==> src/rtl/hdmi_tx_config_sequencer_if.sv <==
// Command channel between the HDMI config sequencer and its I2C write master.
// The master modport is the sequencer side; slave is the I2C engine side.
interface hdmi_tx_config_sequencer_if;
  logic       cmd_valid;
  logic       cmd_ready;
  logic [6:0] cmd_dev;
  logic [7:0] cmd_reg;
  logic [7:0] cmd_data;
  logic       cmd_done;
  logic       cmd_nack;

  modport master (
    output cmd_valid, cmd_dev, cmd_reg, cmd_data,
    input  cmd_ready, cmd_done, cmd_nack
  );

  modport slave (
    input  cmd_valid, cmd_dev, cmd_reg, cmd_data,
    output cmd_ready, cmd_done, cmd_nack
  );
endinterface

==> src/rtl/hdmi_tx_config_sequencer.sv <==
// Walks the ADV7513 register table as I2C byte-writes, retrying NACKs and
// replaying the whole table on every hot-plug edge.
module hdmi_tx_config_sequencer #(
  parameter int unsigned POWERUP_CYCLES = 500000,
  parameter int unsigned RETRY_GAP      = 50000,
  parameter int unsigned MAX_RETRIES    = 3,
  parameter logic [6:0]  DEV_ADDR       = 7'h39
) (
  input  logic                              clk,
  input  logic                              rst,
  input  logic                              hpd_event,
  hdmi_tx_config_sequencer_if.master        cmd,
  output logic                              busy,
  output logic                              cfg_done,
  output logic                              cfg_error
);

  localparam int unsigned TIMER_MAX   = (POWERUP_CYCLES > RETRY_GAP) ? POWERUP_CYCLES : RETRY_GAP;
  localparam int unsigned TW          = (TIMER_MAX > 1) ? $clog2(TIMER_MAX) : 1;
  localparam int unsigned RW          = (MAX_RETRIES > 0) ? $clog2(MAX_RETRIES + 1) : 1;
  localparam int unsigned IW          = 4;
  localparam int unsigned NUM_ENTRIES = 12;

  typedef enum logic [2:0] {
    S_WAIT_PWR, S_ISSUE, S_WAIT_ACK, S_RETRY_WAIT, S_DONE, S_ERROR
  } state_t;

  // {register, data} pairs in write order
  function automatic logic [15:0] table_entry(input logic [IW-1:0] i);
    case (i)
      4'd0:    return 16'h4110;
      4'd1:    return 16'h9803;
      4'd2:    return 16'h9AE0;
      4'd3:    return 16'h9C30;
      4'd4:    return 16'h9D61;
      4'd5:    return 16'hA2A4;
      4'd6:    return 16'hA3A4;
      4'd7:    return 16'hE0D0;
      4'd8:    return 16'hF900;
      4'd9:    return 16'h1500;
      4'd10:   return 16'h1630;
      4'd11:   return 16'hAF04;
      default: return 16'h0000;
    endcase
  endfunction

  state_t        state, state_n;
  logic [TW-1:0] timer, timer_n;
  logic [IW-1:0] index, index_n;
  logic [RW-1:0] retries, retries_n;
  logic          pending, pending_n;
  logic          restart;
  logic          hpd_s1, hpd_s2, hpd_s3;
  logic          hpd_rise;
  logic          valid_q, valid_n;
  logic [7:0]    reg_q, reg_n, data_q, data_n;
  logic          busy_n, cfg_done_n, cfg_error_n;
  logic [15:0]   entry_n;

  assign cmd.cmd_valid = valid_q;
  assign cmd.cmd_reg   = reg_q;
  assign cmd.cmd_data  = data_q;
  assign cmd.cmd_dev   = DEV_ADDR;

  // Two-flop synchroniser plus edge detect for the hot-plug line
  always_ff @(posedge clk or posedge rst) begin
    if (rst) begin
      hpd_s1 <= 1'b0;
      hpd_s2 <= 1'b0;
      hpd_s3 <= 1'b0;
    end else begin
      hpd_s1 <= hpd_event;
      hpd_s2 <= hpd_s1;
      hpd_s3 <= hpd_s2;
    end
  end

  assign hpd_rise = hpd_s2 & ~hpd_s3;

  always_ff @(posedge clk or posedge rst) begin
    if (rst) begin
      state     <= S_WAIT_PWR;
      timer     <= '0;
      index     <= '0;
      retries   <= '0;
      pending   <= 1'b0;
      valid_q   <= 1'b0;
      reg_q     <= '0;
      data_q    <= '0;
      busy      <= 1'b1;
      cfg_done  <= 1'b0;
      cfg_error <= 1'b0;
    end else begin
      state     <= state_n;
      timer     <= timer_n;
      index     <= index_n;
      retries   <= retries_n;
      pending   <= pending_n;
      valid_q   <= valid_n;
      reg_q     <= reg_n;
      data_q    <= data_n;
      busy      <= busy_n;
      cfg_done  <= cfg_done_n;
      cfg_error <= cfg_error_n;
    end
  end

  always_comb begin
    state_n   = state;
    timer_n   = timer;
    index_n   = index;
    retries_n = retries;
    pending_n = pending;
    restart   = 1'b0;

    case (state)
      S_WAIT_PWR: begin
        if (hpd_rise) begin
          restart = 1'b1;
        end else if (timer == TW'(POWERUP_CYCLES - 1)) begin
          state_n = S_ISSUE;
          timer_n = '0;
        end else begin
          timer_n = timer + TW'(1);
        end
      end
      // An accept in the same cycle as a hot-plug edge still goes out; restart follows its DONE
      S_ISSUE: begin
        if (valid_q && cmd.cmd_ready) begin
          state_n   = S_WAIT_ACK;
          pending_n = hpd_rise;
        end else if (hpd_rise) begin
          restart = 1'b1;
        end
      end
      S_WAIT_ACK: begin
        if (cmd.cmd_done) begin
          if (pending || hpd_rise) begin
            restart = 1'b1;
          end else if (!cmd.cmd_nack) begin
            if (index == IW'(NUM_ENTRIES - 1)) begin
              state_n = S_DONE;
            end else begin
              index_n   = index + IW'(1);
              retries_n = '0;
              state_n   = S_ISSUE;
            end
          end else if (retries == RW'(MAX_RETRIES)) begin
            state_n = S_ERROR;
          end else begin
            retries_n = retries + RW'(1);
            timer_n   = '0;
            state_n   = S_RETRY_WAIT;
          end
        end else if (hpd_rise) begin
          pending_n = 1'b1;
        end
      end
      S_RETRY_WAIT: begin
        if (hpd_rise) begin
          restart = 1'b1;
        end else if (timer == TW'(RETRY_GAP - 1)) begin
          state_n = S_ISSUE;
          timer_n = '0;
        end else begin
          timer_n = timer + TW'(1);
        end
      end
      S_DONE, S_ERROR: begin
        if (hpd_rise) restart = 1'b1;
      end
      default: state_n = S_WAIT_PWR;
    endcase

    if (restart) begin
      state_n   = S_WAIT_PWR;
      timer_n   = '0;
      index_n   = '0;
      retries_n = '0;
      pending_n = 1'b0;
    end

    // Registered outputs follow the state being entered
    entry_n     = table_entry(index_n);
    valid_n     = (state_n == S_ISSUE);
    reg_n       = valid_n ? entry_n[15:8] : reg_q;
    data_n      = valid_n ? entry_n[7:0]  : data_q;
    busy_n      = !((state_n == S_DONE) || (state_n == S_ERROR));
    cfg_done_n  = (state_n == S_DONE);
    cfg_error_n = (state_n == S_ERROR);
  end

endmodule

==> src/flat_wrapper.sv <==
// flat-port wrapper written by rule: the top's interface ports become plain ports
module hdmi_tx_config_sequencer_flat 
#(
  parameter int unsigned POWERUP_CYCLES = 500000,
  parameter int unsigned RETRY_GAP      = 50000,
  parameter int unsigned MAX_RETRIES    = 3,
  parameter logic [6:0]  DEV_ADDR       = 7'h39
)
  (clk, rst, hpd_event, busy, cfg_done, cfg_error, cmd_cmd_valid, cmd_cmd_dev, cmd_cmd_reg, cmd_cmd_data, cmd_cmd_ready, cmd_cmd_done, cmd_cmd_nack);
  hdmi_tx_config_sequencer_if cmd_i ();
  input  logic clk;
  input  logic rst;
  input  logic hpd_event;
  output logic busy;
  output logic cfg_done;
  output logic cfg_error;
  output wire logic [$bits(cmd_i.cmd_valid)-1:0] cmd_cmd_valid;
  output wire logic [$bits(cmd_i.cmd_dev)-1:0] cmd_cmd_dev;
  output wire logic [$bits(cmd_i.cmd_reg)-1:0] cmd_cmd_reg;
  output wire logic [$bits(cmd_i.cmd_data)-1:0] cmd_cmd_data;
  input wire logic [$bits(cmd_i.cmd_ready)-1:0] cmd_cmd_ready;
  input wire logic [$bits(cmd_i.cmd_done)-1:0] cmd_cmd_done;
  input wire logic [$bits(cmd_i.cmd_nack)-1:0] cmd_cmd_nack;
  assign cmd_cmd_valid = cmd_i.cmd_valid;
  assign cmd_cmd_dev = cmd_i.cmd_dev;
  assign cmd_cmd_reg = cmd_i.cmd_reg;
  assign cmd_cmd_data = cmd_i.cmd_data;
  assign cmd_i.cmd_ready = cmd_cmd_ready;
  assign cmd_i.cmd_done = cmd_cmd_done;
  assign cmd_i.cmd_nack = cmd_cmd_nack;
  hdmi_tx_config_sequencer #(.POWERUP_CYCLES(POWERUP_CYCLES), .RETRY_GAP(RETRY_GAP), .MAX_RETRIES(MAX_RETRIES), .DEV_ADDR(DEV_ADDR)) u_core (.clk(clk), .rst(rst), .hpd_event(hpd_event), .cmd(cmd_i), .busy(busy), .cfg_done(cfg_done), .cfg_error(cfg_error));
endmodule
==> config.mk <==
export PLATFORM = ihp-sg13g2
export DESIGN_NAME = hdmi_tx_config_sequencer_flat
export DESIGN_NICKNAME = d
export VERILOG_FILES = /design/src/rtl/hdmi_tx_config_sequencer_if.sv /design/src/rtl/hdmi_tx_config_sequencer.sv /design/src/flat_wrapper.sv
export SDC_FILE = /design/constraint.sdc
export NUM_CORES = 1
export LEC_CHECK = 0
export BUFFER_PORTS_ARGS = -buffer_cell sg13g2_buf_2
export CORE_MARGIN = 30
export CORE_UTILIZATION = 45
export CTS_BUF_LIST = sg13g2_buf_4
export DETAILED_ROUTE_END_ITERATION = 6
export PLACE_DENSITY_LB_ADDON = 0.12
export SLEW_MARGIN = 20
export SYNTH_ARGS = -nofsm -noshare
export SYNTH_HDL_FRONTEND = slang
export SYNTH_SLANG_ARGS = --single-unit
==> constraint.sdc <==
create_clock -name clk -period 3.8 [get_ports clk]
set_input_delay 0.19 -clock clk [delete_from_list [all_inputs] [get_ports clk]]
set_output_delay 0.19 -clock clk [all_outputs]
set_load 0.01 [all_outputs]
==> flow_summary.ini, run 1 <==
[outcome]
outcome = finished, final reports clean

[floorplan]
floorplan.die.width_um = 170
floorplan.die.height_um = 170
die_area_um2 = 28900
initial_standard_cell_utilization_of_the_core = 0.454
row_count = 29
io-pin-count = 33
n_tap_cell = 0
coreArea_um2 = 12000

[route]
wire_per_inst_um = 24.5
routed.top_layer = Metal5
route.detailed.vias_per_inst = 6.53
routedLengthmetal2_um = 4740
drt-initial-drc-count = 105
detailroute.wirelength.metal3_um = 4690
post-route-drc-count = 0
totalWireLength_um = 9700
route.vias.total = 2585
ant_nets = 0
metal4_wirelength_um = 255
detailedRoute.firstPassIterationCount = 4

[cts]
tritoncts = done
cts_made_buffers = 9
clock-sinks = 51
ctsLongestPathBuffers = 2
worst_skew_pair.late_latency_ns = 0.24
cts_max_level = 3
buffer_cell_driving_the_clock_tree_root = sg13g2_buf_4
setup_bufs_post_cts = 0
worst_setup_hold_path_clk_slew_ns = 0.05

[critical_path]
worstReg2RegStart = u_core.timer[0]
ff2ff_setup_slack_ns = 1.92
setup.worst_path.end_class = flop
critPathKind = reg2reg
crit_path_end = u_core.cmd.cmd_data[5]
setup.worst_path.start_class = flop
timing.critical_path.from = u_core.timer[0]
rr_endpoint = u_core.cmd.cmd_data[5]
worstPathArrival_ns = 2.00
crit_required_ns = 3.92
worstPathMaxFanout = 8
reg2regPathDepth = 9

[sta]
timing.final.max_slew_violations = 0
layout_min_cycle_time_ns = 1.88
final_sum_of_negative_setup_slack_ns = 0
timing.final.crit_share = 0.495
fanout_violations = 0
hold_viol = 0
max_slew.worst_pin.slew_ns = 0.317
skew_ns = 0.00907
max_freq_mhz = 532
grt_setup_unrepaired = false
relSlewSlack = 0.874
worst_slack_ns = 1.92
whs_ns = 0.159
report.final.setup_viol = 0

[min_path]
hold_path.class = in2reg
worst_hold_path.num_cells = 2

[synthesis]
synth_area_leader_cell = sg13g2_dfrbpq_1
synth.top_cell.area_share = 0.459
synth_seq_area_share = 0.459
ys_seq_elements = 51
syn-instance-count = 351
synth_area_per_cell_um2 = 15.5
yosys-top-cells-count = sg13g2_dfrbpq_1 (51), sg13g2_o21ai_1 (37), sg13g2_nand2_1 (32)
synth_cell_types = 31
dominantRegCellSynth = sg13g2_dfrbpq_1
yosys_warnings = 3
yosysMostFrequentCell = sg13g2_dfrbpq_1
yosys-top-cells-area = sg13g2_dfrbpq_1 (46%), sg13g2_mux2_1 (6.3%), sg13g2_o21ai_1 (6.2%)
synth_area_um2 = 5450

[grt]
antenna_found_initial = 0
grt_first_pass_wirelength_um = 15900
grt_start_max_net_pins = 9
grt_pass1_vias = 2620
globalRouteOverflowTotal = 0
groute.usage.overall = 0.0476

[layout]
antenna_cells = 0
nNetsFinal = 399
largest_register_ff_count = 19
final_layout_size_suffix_gt1_frac = 0.0884
layout-area-overhead-vs-synth_pct = 7.40

[place]
buffer_ports.inserted = 24
gpl.final_weighted_congestion = 0.489
sum_of_net_half_perimeters_after_detailed_placement_um = 7460
post-place-ws_ns = 1.93

[power_and_ir_drop]
ir_worst_vdd_v = 0.00189
total_leakage_power_nw = 409
powerDensity_nw_per_um2 = 189

[run]
drv.max_cap_violation_count = 0
==> per-layer routing <==
metal | GRT usage | vias to the layer above
Metal1 | - | 1340
Metal2 | 0.113 | 1195
Metal3 | 0.0808 | 48
Metal4 | 0 | 2
Metal5 | 0 | -
==> area by class of cell <==
cell class                      count  area [um^2]
Clock buffer                        9          131
Sequential cell                    51         2500
Fill cell                         703         6150
Timing Repair Buffer               50          415
Multi-Input combinational cell    260         2650
Inverter                           13         70.8
Tie cell                            8         58.1
Clock inverter                      5         27.2
==> kinds of logic after synthesis <==
group,count (synthesis),synth area share
xor gates and xnor gates,13,0.0347
muxes,19,0.0633
DFF,51,0.459
buffers and inverters,38,0.0523
and+or+nand+nor,157,0.264
other,2,0.00267
AOI/OAI and AO/OA,71,0.124
==> worst min path at each step <==
stage,startpoint,end
finish,cmd_cmd_done,u_core.pending
global route,cmd_cmd_done,u_core.pending
CTS,hpd_event,u_core.hpd_s1
detailed placement,u_core.hpd_s1,u_core.hpd_s2
global placement,u_core.hpd_s1,u_core.hpd_s2
floorplan,u_core.hpd_s1,u_core.hpd_s2
==> metrics by stage <==
stage | instances | utilization | power (mW) | area, um^2
2_1_floorplan | 357 | - | 0.862 | 5490
3_3_place_gp | 381 | 0.473 | 0.905 | 5670
3_5_place_dp | 381 | 0.473 | 0.906 | 5670
4_1_cts | 395 | 0.486 | 1.12 | 5830
5_1_grt | 396 | 0.487 | 1.15 | 5850
6_report | 396 | 0.487 | 1.10 | 5850
==> power by group <==
| group | total, mW | internal, mW | switching (mW) |
|---|---|---|---|
| logic | 0.0869 | 0.0422 | 0.0446 |
| registers | 0.807 | 0.786 | 0.0209 |
| clock network | 0.210 | 0.0913 | 0.118 |
==> layout by cell type (no fill, tap or decap), types with 3 or more instances in the layout <==
master	Yosys	routed
sg13g2_buf_1	18	25
sg13g2_buf_2	5	24
sg13g2_a22oi_1	7	7
sg13g2_or3_1	6	6
sg13g2_and4_1	6	6
sg13g2_buf_4	1	9
sg13g2_nand4_1	11	11
sg13g2_nand3_1	15	15
sg13g2_xnor2_1	4	4
sg13g2_mux2_1	19	19
sg13g2_and2_1	10	10
sg13g2_nor4_1	8	8
sg13g2_nand2_1	32	32
sg13g2_nor2_1	31	31
sg13g2_and3_1	6	6
sg13g2_tielo	1	4
sg13g2_xor2_1	9	9
sg13g2_o21ai_1	37	37
sg13g2_nor2b_1	6	6
sg13g2_nand3b_1	3	3
sg13g2_nand2b_1	11	11
sg13g2_dfrbpq_1	51	51
sg13g2_nor3_1	8	8
sg13g2_a21oi_1	23	23
sg13g2_inv_1	13	18
sg13g2_tiehi	1	4
==> worst max-delay path, cell delays in order, from the launching register on <==
cell and delay, ns:
sg13g2_dfrbpq_1 0.27, sg13g2_nand4_1 0.19, sg13g2_nor4_1 0.16, sg13g2_nand3_1 0.13
sg13g2_nand3_1 0.09, sg13g2_and3_1 0.16, sg13g2_nand4_1 0.16, sg13g2_buf_1 0.22
sg13g2_buf_1 0.21, sg13g2_mux2_1 0.17
==> timing repair <==
action / in CTS / in global routing
hold buffers: 0 / 1
gates resized for setup: 0 / 0
endpoints found under the hold margin: 0 / 1
endpoints found under the setup margin: 0 / 0
Note: power is estimated with default switching activity, not from simulation.
==> run 2: changes to the inputs <==
==> constraint.sdc (replaced) <==
create_clock -name clk -period 1.79 [get_ports clk]
set_input_delay 0.0895 -clock clk [delete_from_list [all_inputs] [get_ports clk]]
set_output_delay 0.0895 -clock clk [all_outputs]
set_load 0.01 [all_outputs]
==> run 2 against run 1 <==
Net effect: hold slack got worse by 0.10 ns; cell count grew 2.0%; sequential share of layout area shrank 0.44 points; clock skew barely moved; power grew 110%; clock-buffer cell count stayed put; utilization rose by 0.54 points; register-to-register slack got worse by 1.8 ns; wire length is 2.9% higher; non-clock buffer count grew 8; global-route usage up 0.12 points; largest power group unchanged.
==> flow_summary.ini, run 2 (same netlist as run 1, synthesis figures left out) <==
[route]
routed.top_layer = Metal4
totalWireLength_um = 9980
route.detailed.vias_per_inst = 6.35
drt-initial-drc-count = 105
routedLengthmetal2_um = 4920
detailroute.wirelength.metal3_um = 4850
ant_nets = 0
detailedRoute.firstPassIterationCount = 4
route.vias.total = 2567
wire_per_inst_um = 24.7
post-route-drc-count = 0
metal4_wirelength_um = 219

[run]
drv.max_cap_violation_count = 0

[floorplan]
floorplan.die.width_um = 170
io-pin-count = 33
floorplan.die.height_um = 170
initial_standard_cell_utilization_of_the_core = 0.454
die_area_um2 = 28900
n_tap_cell = 0
coreArea_um2 = 12000
row_count = 29

[cts]
cts_max_level = 3
worst_setup_hold_path_clk_slew_ns = 0.05
setup_bufs_post_cts = 0
buffer_cell_driving_the_clock_tree_root = sg13g2_buf_4
clock-sinks = 51
worst_skew_pair.late_latency_ns = 0.24
tritoncts = done
ctsLongestPathBuffers = 2
cts_made_buffers = 9

[critical_path]
path_buf_inv = 1
worstPathArrival_ns = 1.79
setup.worst_path.start_class = flop
setup.worst_path.end_class = flop
timing.critical_path.cells = nor2b_2 > and4_1 > buf_1 > nand2_1 > mux2_1 > o21ai_1 > nor3_1 > mux2_1
worstPathMaxFanout = 8
delay_heaviest_family_cp = simple AND/OR/NAND/NOR gates
critPathKind = reg2reg
cpMaxStageDelayCell = sg13g2_and4_1
worst_path_most_repeated_cell = sg13g2_mux2_1
crit_required_ns = 1.92
critPathMaxStageDelay_ns = 0.28

[sta]
timing.final.crit_share = 0.930
max_freq_mhz = 601
whs_ns = 0.0570
relSlewSlack = 0.884
layout_min_cycle_time_ns = 1.66
hold_viol = 0
fanout_violations = 0
timing.final.max_slew_violations = 0
grt_setup_unrepaired = false
skew_ns = 0.00867
final_sum_of_negative_setup_slack_ns = 0
max_slew.worst_pin.slew_ns = 0.290
report.final.setup_viol = 0

[layout]
layout-area-overhead-vs-synth_pct = 8.60
sequential_cell_area_um2 = 2500
antenna_cells = 0
final_layout_size_suffix_gt1_frac = 0.0965
multi_input_area_um2 = 2650
fillerInstances = 709
nNetsFinal = 407
final_cell_mix = sg13g2_dfrbpq_1 (50), sg13g2_o21ai_1 (37), sg13g2_nand2_1 (32)
utilization = 0.493
final_common_cell = sg13g2_dfrbpq_1
largest_register_ff_count = 19
design_area_um2 = 5910

[place]
sum_of_net_half_perimeters_after_detailed_placement_um = 7830
buffer_ports.inserted = 24
gpl.final_weighted_congestion = 0.487
placed_area_um2 = 5740

[outcome]
outcome = finished, final reports clean

[grt]
antenna_found_initial = 0
grt_pass1_vias = 2632
grt_start_max_net_pins = 9
grt_first_pass_wirelength_um = 16300
groute.usage.overall = 0.0488
globalRouteOverflowTotal = 0

[min_path]
hold_path.class = in2reg

[power_and_ir_drop]
finalPower_mw = 2.35
total_leakage_power_nw = 402
ir_worst_vdd_v = 0.00295
powerDensity_nw_per_um2 = 398
run 2: cell types whose count changed in the layout (fill, tap and decap cells not counted):
| cell | previous run | this run |
|---|---|---|
| sg13g2_dfrbpq_2 | 0 | 1 |
| sg13g2_buf_1 | 25 | 30 |
| sg13g2_dfrbpq_1 | 51 | 50 |
| sg13g2_buf_2 | 24 | 27 |
run 2: worst paths after layout:
path / slack, ns / endpoint / startpoint / cells after the start
setup reg to reg: 0.13 / u_core.cmd.cmd_data[6] / u_core.state[1] / 8
hold reg to reg: 0.20 / u_core.hpd_s2 / u_core.hpd_s1 / 0
hold / removal: 0.06 / u_core.pending / cmd_cmd_done / 2
setup / recovery: 0.13 / u_core.cmd.cmd_data[6] / u_core.state[1] / 8
max in group asynchronous: 1.10 / u_core.hpd_s2 / rst / 4
min in group asynchronous: 0.23 / u_core.cmd.cmd_data[2] / rst / 2
run 2: stage by stage:
step / cells / setup slack [ns]
after floorplan: 357 / 0.430
after global placement: 389 / 0.191
after detailed placement: 389 / 0.169
after CTS: 404 / 0.132
after global routing: 404 / 0.0180
final: 404 / 0.125
run 2: routing by layer:
| layer | up-vias | track usage |
|---|---|---|
| Metal1 | 1351 | - |
| Metal2 | 1169 | 0.116 |
| Metal3 | 47 | 0.0824 |
| Metal4 | 0 | 0 |
| Metal5 | - | 0 |
run 2: what timing repair did:
item / CTS / global route
hold endpoints to repair: 1 / 0
resized for setup: 0 / 1
hold buffers: 1 / 0
setup endpoints to repair: 0 / 1
run 2: power by group:
group	internal [mW]	switching, mW
registers	1.67	0.0451
logic	0.0914	0.0917
clock network	0.194	0.261
total	1.95	0.398
run 2: cell type report:
type / instances / area share
multi-input cells: 260 / 0.448
repair buffers: 58 / 0.0810
flip-flops and latches: 51 / 0.423
clock inverters: 5 / 0.00460
clock buffers: 9 / 0.0221
inverters: 13 / 0.0120
tie cells: 8 / 0.00982
==> run 3: changes to the inputs <==
==> constraint.sdc (replaced) <==
create_clock -name clk -period 1.79 [get_ports clk]
set_input_delay 0.179 -clock clk [delete_from_list [all_inputs] [get_ports clk]]
set_output_delay 0.179 -clock clk [all_outputs]
set_load 0.01 [all_outputs]
==> run 3 against run 2 <==
Net effect: via count is 1.4% higher; fmax grew 1.9%; wire length is 1.7% higher; die area stayed put.
==> flow_summary.ini, run 3 (same netlist as run 1, synthesis figures left out) <==
[route]
totalWireLength_um = 10200
wire_per_inst_um = 25.0
post-route-drc-count = 0
drt-initial-drc-count = 169
route.vias.total = 2604
ant_nets = 0
route.detailed.vias_per_inst = 6.41
detailedRoute.firstPassIterationCount = 4

[cts]
cts_resized = 0
worst_setup_hold_path_clk_slew_ns = 0.05
worst_skew_pair.late_latency_ns = 0.23
cts_max_level = 3
clock-sinks = 51
ctsLongestPathBuffers = 2
cts_made_buffers = 9
tritoncts = done
buffer_cell_driving_the_clock_tree_root = sg13g2_buf_4

[critical_path]
worstPathArrival_ns = 1.75
setup.worst_path.end_class = flop
reg2regPathDepth = 8
setup.worst_path.start_class = flop
ff2ff_setup_slack_ns = 0.16
crit_required_ns = 1.91
critPathKind = reg2reg
rr_endpoint = u_core.cmd.cmd_reg[6]
worstPathMaxFanout = 8
worstReg2RegStart = u_core.state[1]

[floorplan]
row_count = 29
die_area_um2 = 28900
floorplan.die.width_um = 170
coreArea_um2 = 12000
initial_standard_cell_utilization_of_the_core = 0.454
n_tap_cell = 0
floorplan.die.height_um = 170
io-pin-count = 33

[place]
gpl.final_weighted_congestion = 0.490
placed_cells_incl_taps = 390
buffer_ports.inserted = 24
sum_of_net_half_perimeters_after_detailed_placement_um = 7790

[power_and_ir_drop]
powerDensity_nw_per_um2 = 394
net_switching_power_of_the_design_mw = 0.386
power_share_of_the_sequential_group = 0.733
netSwitchingFraction = 0.165
power_frac_clock = 0.189
ir_worst_vdd_v = 0.00488
total_leakage_power_nw = 400
internal_power_mw = 1.95
finalPower_mw = 2.34
power.share.combinational = 0.079

[layout]
antenna_cells = 0
fillerInstances = 714
stdcell_count = 406
final_cell_mix = sg13g2_dfrbpq_1 (51), sg13g2_o21ai_1 (37), sg13g2_nand2_1 (32)
final_common_cell = sg13g2_dfrbpq_1
largest_register_ff_count = 19
utilization = 0.495
nNetsFinal = 409
final_layout_size_suffix_gt1_frac = 0.0961
layout-area-overhead-vs-synth_pct = 9.16

[sta]
report.final.setup_viol = 0
grt_setup_unrepaired = false
skew_ns = 0.00360
final_sum_of_negative_setup_slack_ns = 0
max_freq_mhz = 612
hold_viol = 0
timing.final.crit_share = 0.913
max_slew.worst_pin.slew_ns = 0.314
relSlewSlack = 0.875
fanout_violations = 0
layout_min_cycle_time_ns = 1.63
timing.final.max_slew_violations = 0

[grt]
globalRouteOverflowTotal = 0
grt_pass1_vias = 2631
grt_first_pass_wirelength_um = 16400
antenna_found_initial = 0
groute.usage.overall = 0.0495
grt_start_max_net_pins = 9

[min_path]
hold_path.class = in2reg
min_delay_worst_endpoint = u_core.pending
worst_hold_path.num_cells = 2
hold_path_startpoint = cmd_cmd_done

[run]
drv.max_cap_violation_count = 0

[outcome]
outcome = finished, final reports clean
[run 3: cell count changes in the layout (fill, tap and decap cells not counted)]
cell	change
sg13g2_buf_4	+3
sg13g2_dfrbpq_1	+1
sg13g2_buf_1	+1
sg13g2_buf_2	-2
sg13g2_dfrbpq_2	-1
[run 3: worst max-delay path: stages, from the launching register on]
cell and delay, ns:
sg13g2_dfrbpq_1 0.26, sg13g2_nor2b_2 0.19, sg13g2_and4_1 0.28, sg13g2_buf_1 0.16, sg13g2_nand2_1 0.10, sg13g2_mux2_1 0.20
sg13g2_a21oi_1 0.05, sg13g2_or3_1 0.16, sg13g2_mux2_1 0.12
[run 3: worst max-delay path by stage]
stage	from	end	slack, ns	depth (start not counted)
floorplan	u_core.timer[0]	u_core.cmd.cmd_data[0]	0.43	9
global placement	u_core.state[1]	u_core.cmd.cmd_reg[6]	0.18	8
detailed placement	u_core.timer[0]	u_core.cmd.cmd_data[5]	0.15	8
CTS	u_core.timer[0]	u_core.cmd.cmd_data[7]	0.11	8
global route	u_core.state[1]	u_core.timer[9]	0.005	8
finish	u_core.state[1]	u_core.cmd.cmd_reg[6]	0.16	8
[run 3: cell type report]
cell class / count / area [um^2] / area share
timing repair buffer: 60 / 512 / 0.0861
sequential: 51 / 2500 / 0.420
tie: 8 / 58.1 / 0.00977
inverter: 13 / 70.8 / 0.0119
clock inverter: 5 / 27.2 / 0.00458
multi-input combinational: 260 / 2650 / 0.445
clock buffer: 9 / 131 / 0.0220
[run 3: repair_timing]
| item | CTS | global route |
|---|---|---|
| hold endpoints to repair | 0 | 1 |
| endpoints found under the setup margin | 0 | 4 |
| setup buffers | 0 | 1 |
| hold buffers | 0 | 1 |
[run 3: metrics by stage]
stage	hold WS (ns)	setup WS [ns]	area [um^2]
final	0.149	0.156	5940
after floorplan	0.184	0.430	5490
after global placement	0.186	0.177	5760
after CTS	0.0129	0.108	5910
after global routing	0.137	0.00516	5940
after detailed placement	0.189	0.150	5760
[run 3: layer usage]
metal / wire (um) / share of wire / vias to the layer above / track usage
Metal3: 4880 / 0.48 / 52 / 0.0825
Metal2: 4990 / 0.49 / 1190 / 0.119
Metal4: 283 / 0.028 / 0 / 0
Metal1: - / - / 1362 / -
Metal5: 0 / 0 / - / 0
[run 3: power groups by stage]
stage	combinational [mW]	sequential, mW	clock, mW
after floorplan	0.0861	1.74	0
after global placement	0.189	1.74	0
after detailed placement	0.191	1.74	0
after CTS	0.190	1.72	0.463
after global routing	0.209	1.72	0.502
final	0.184	1.72	0.441
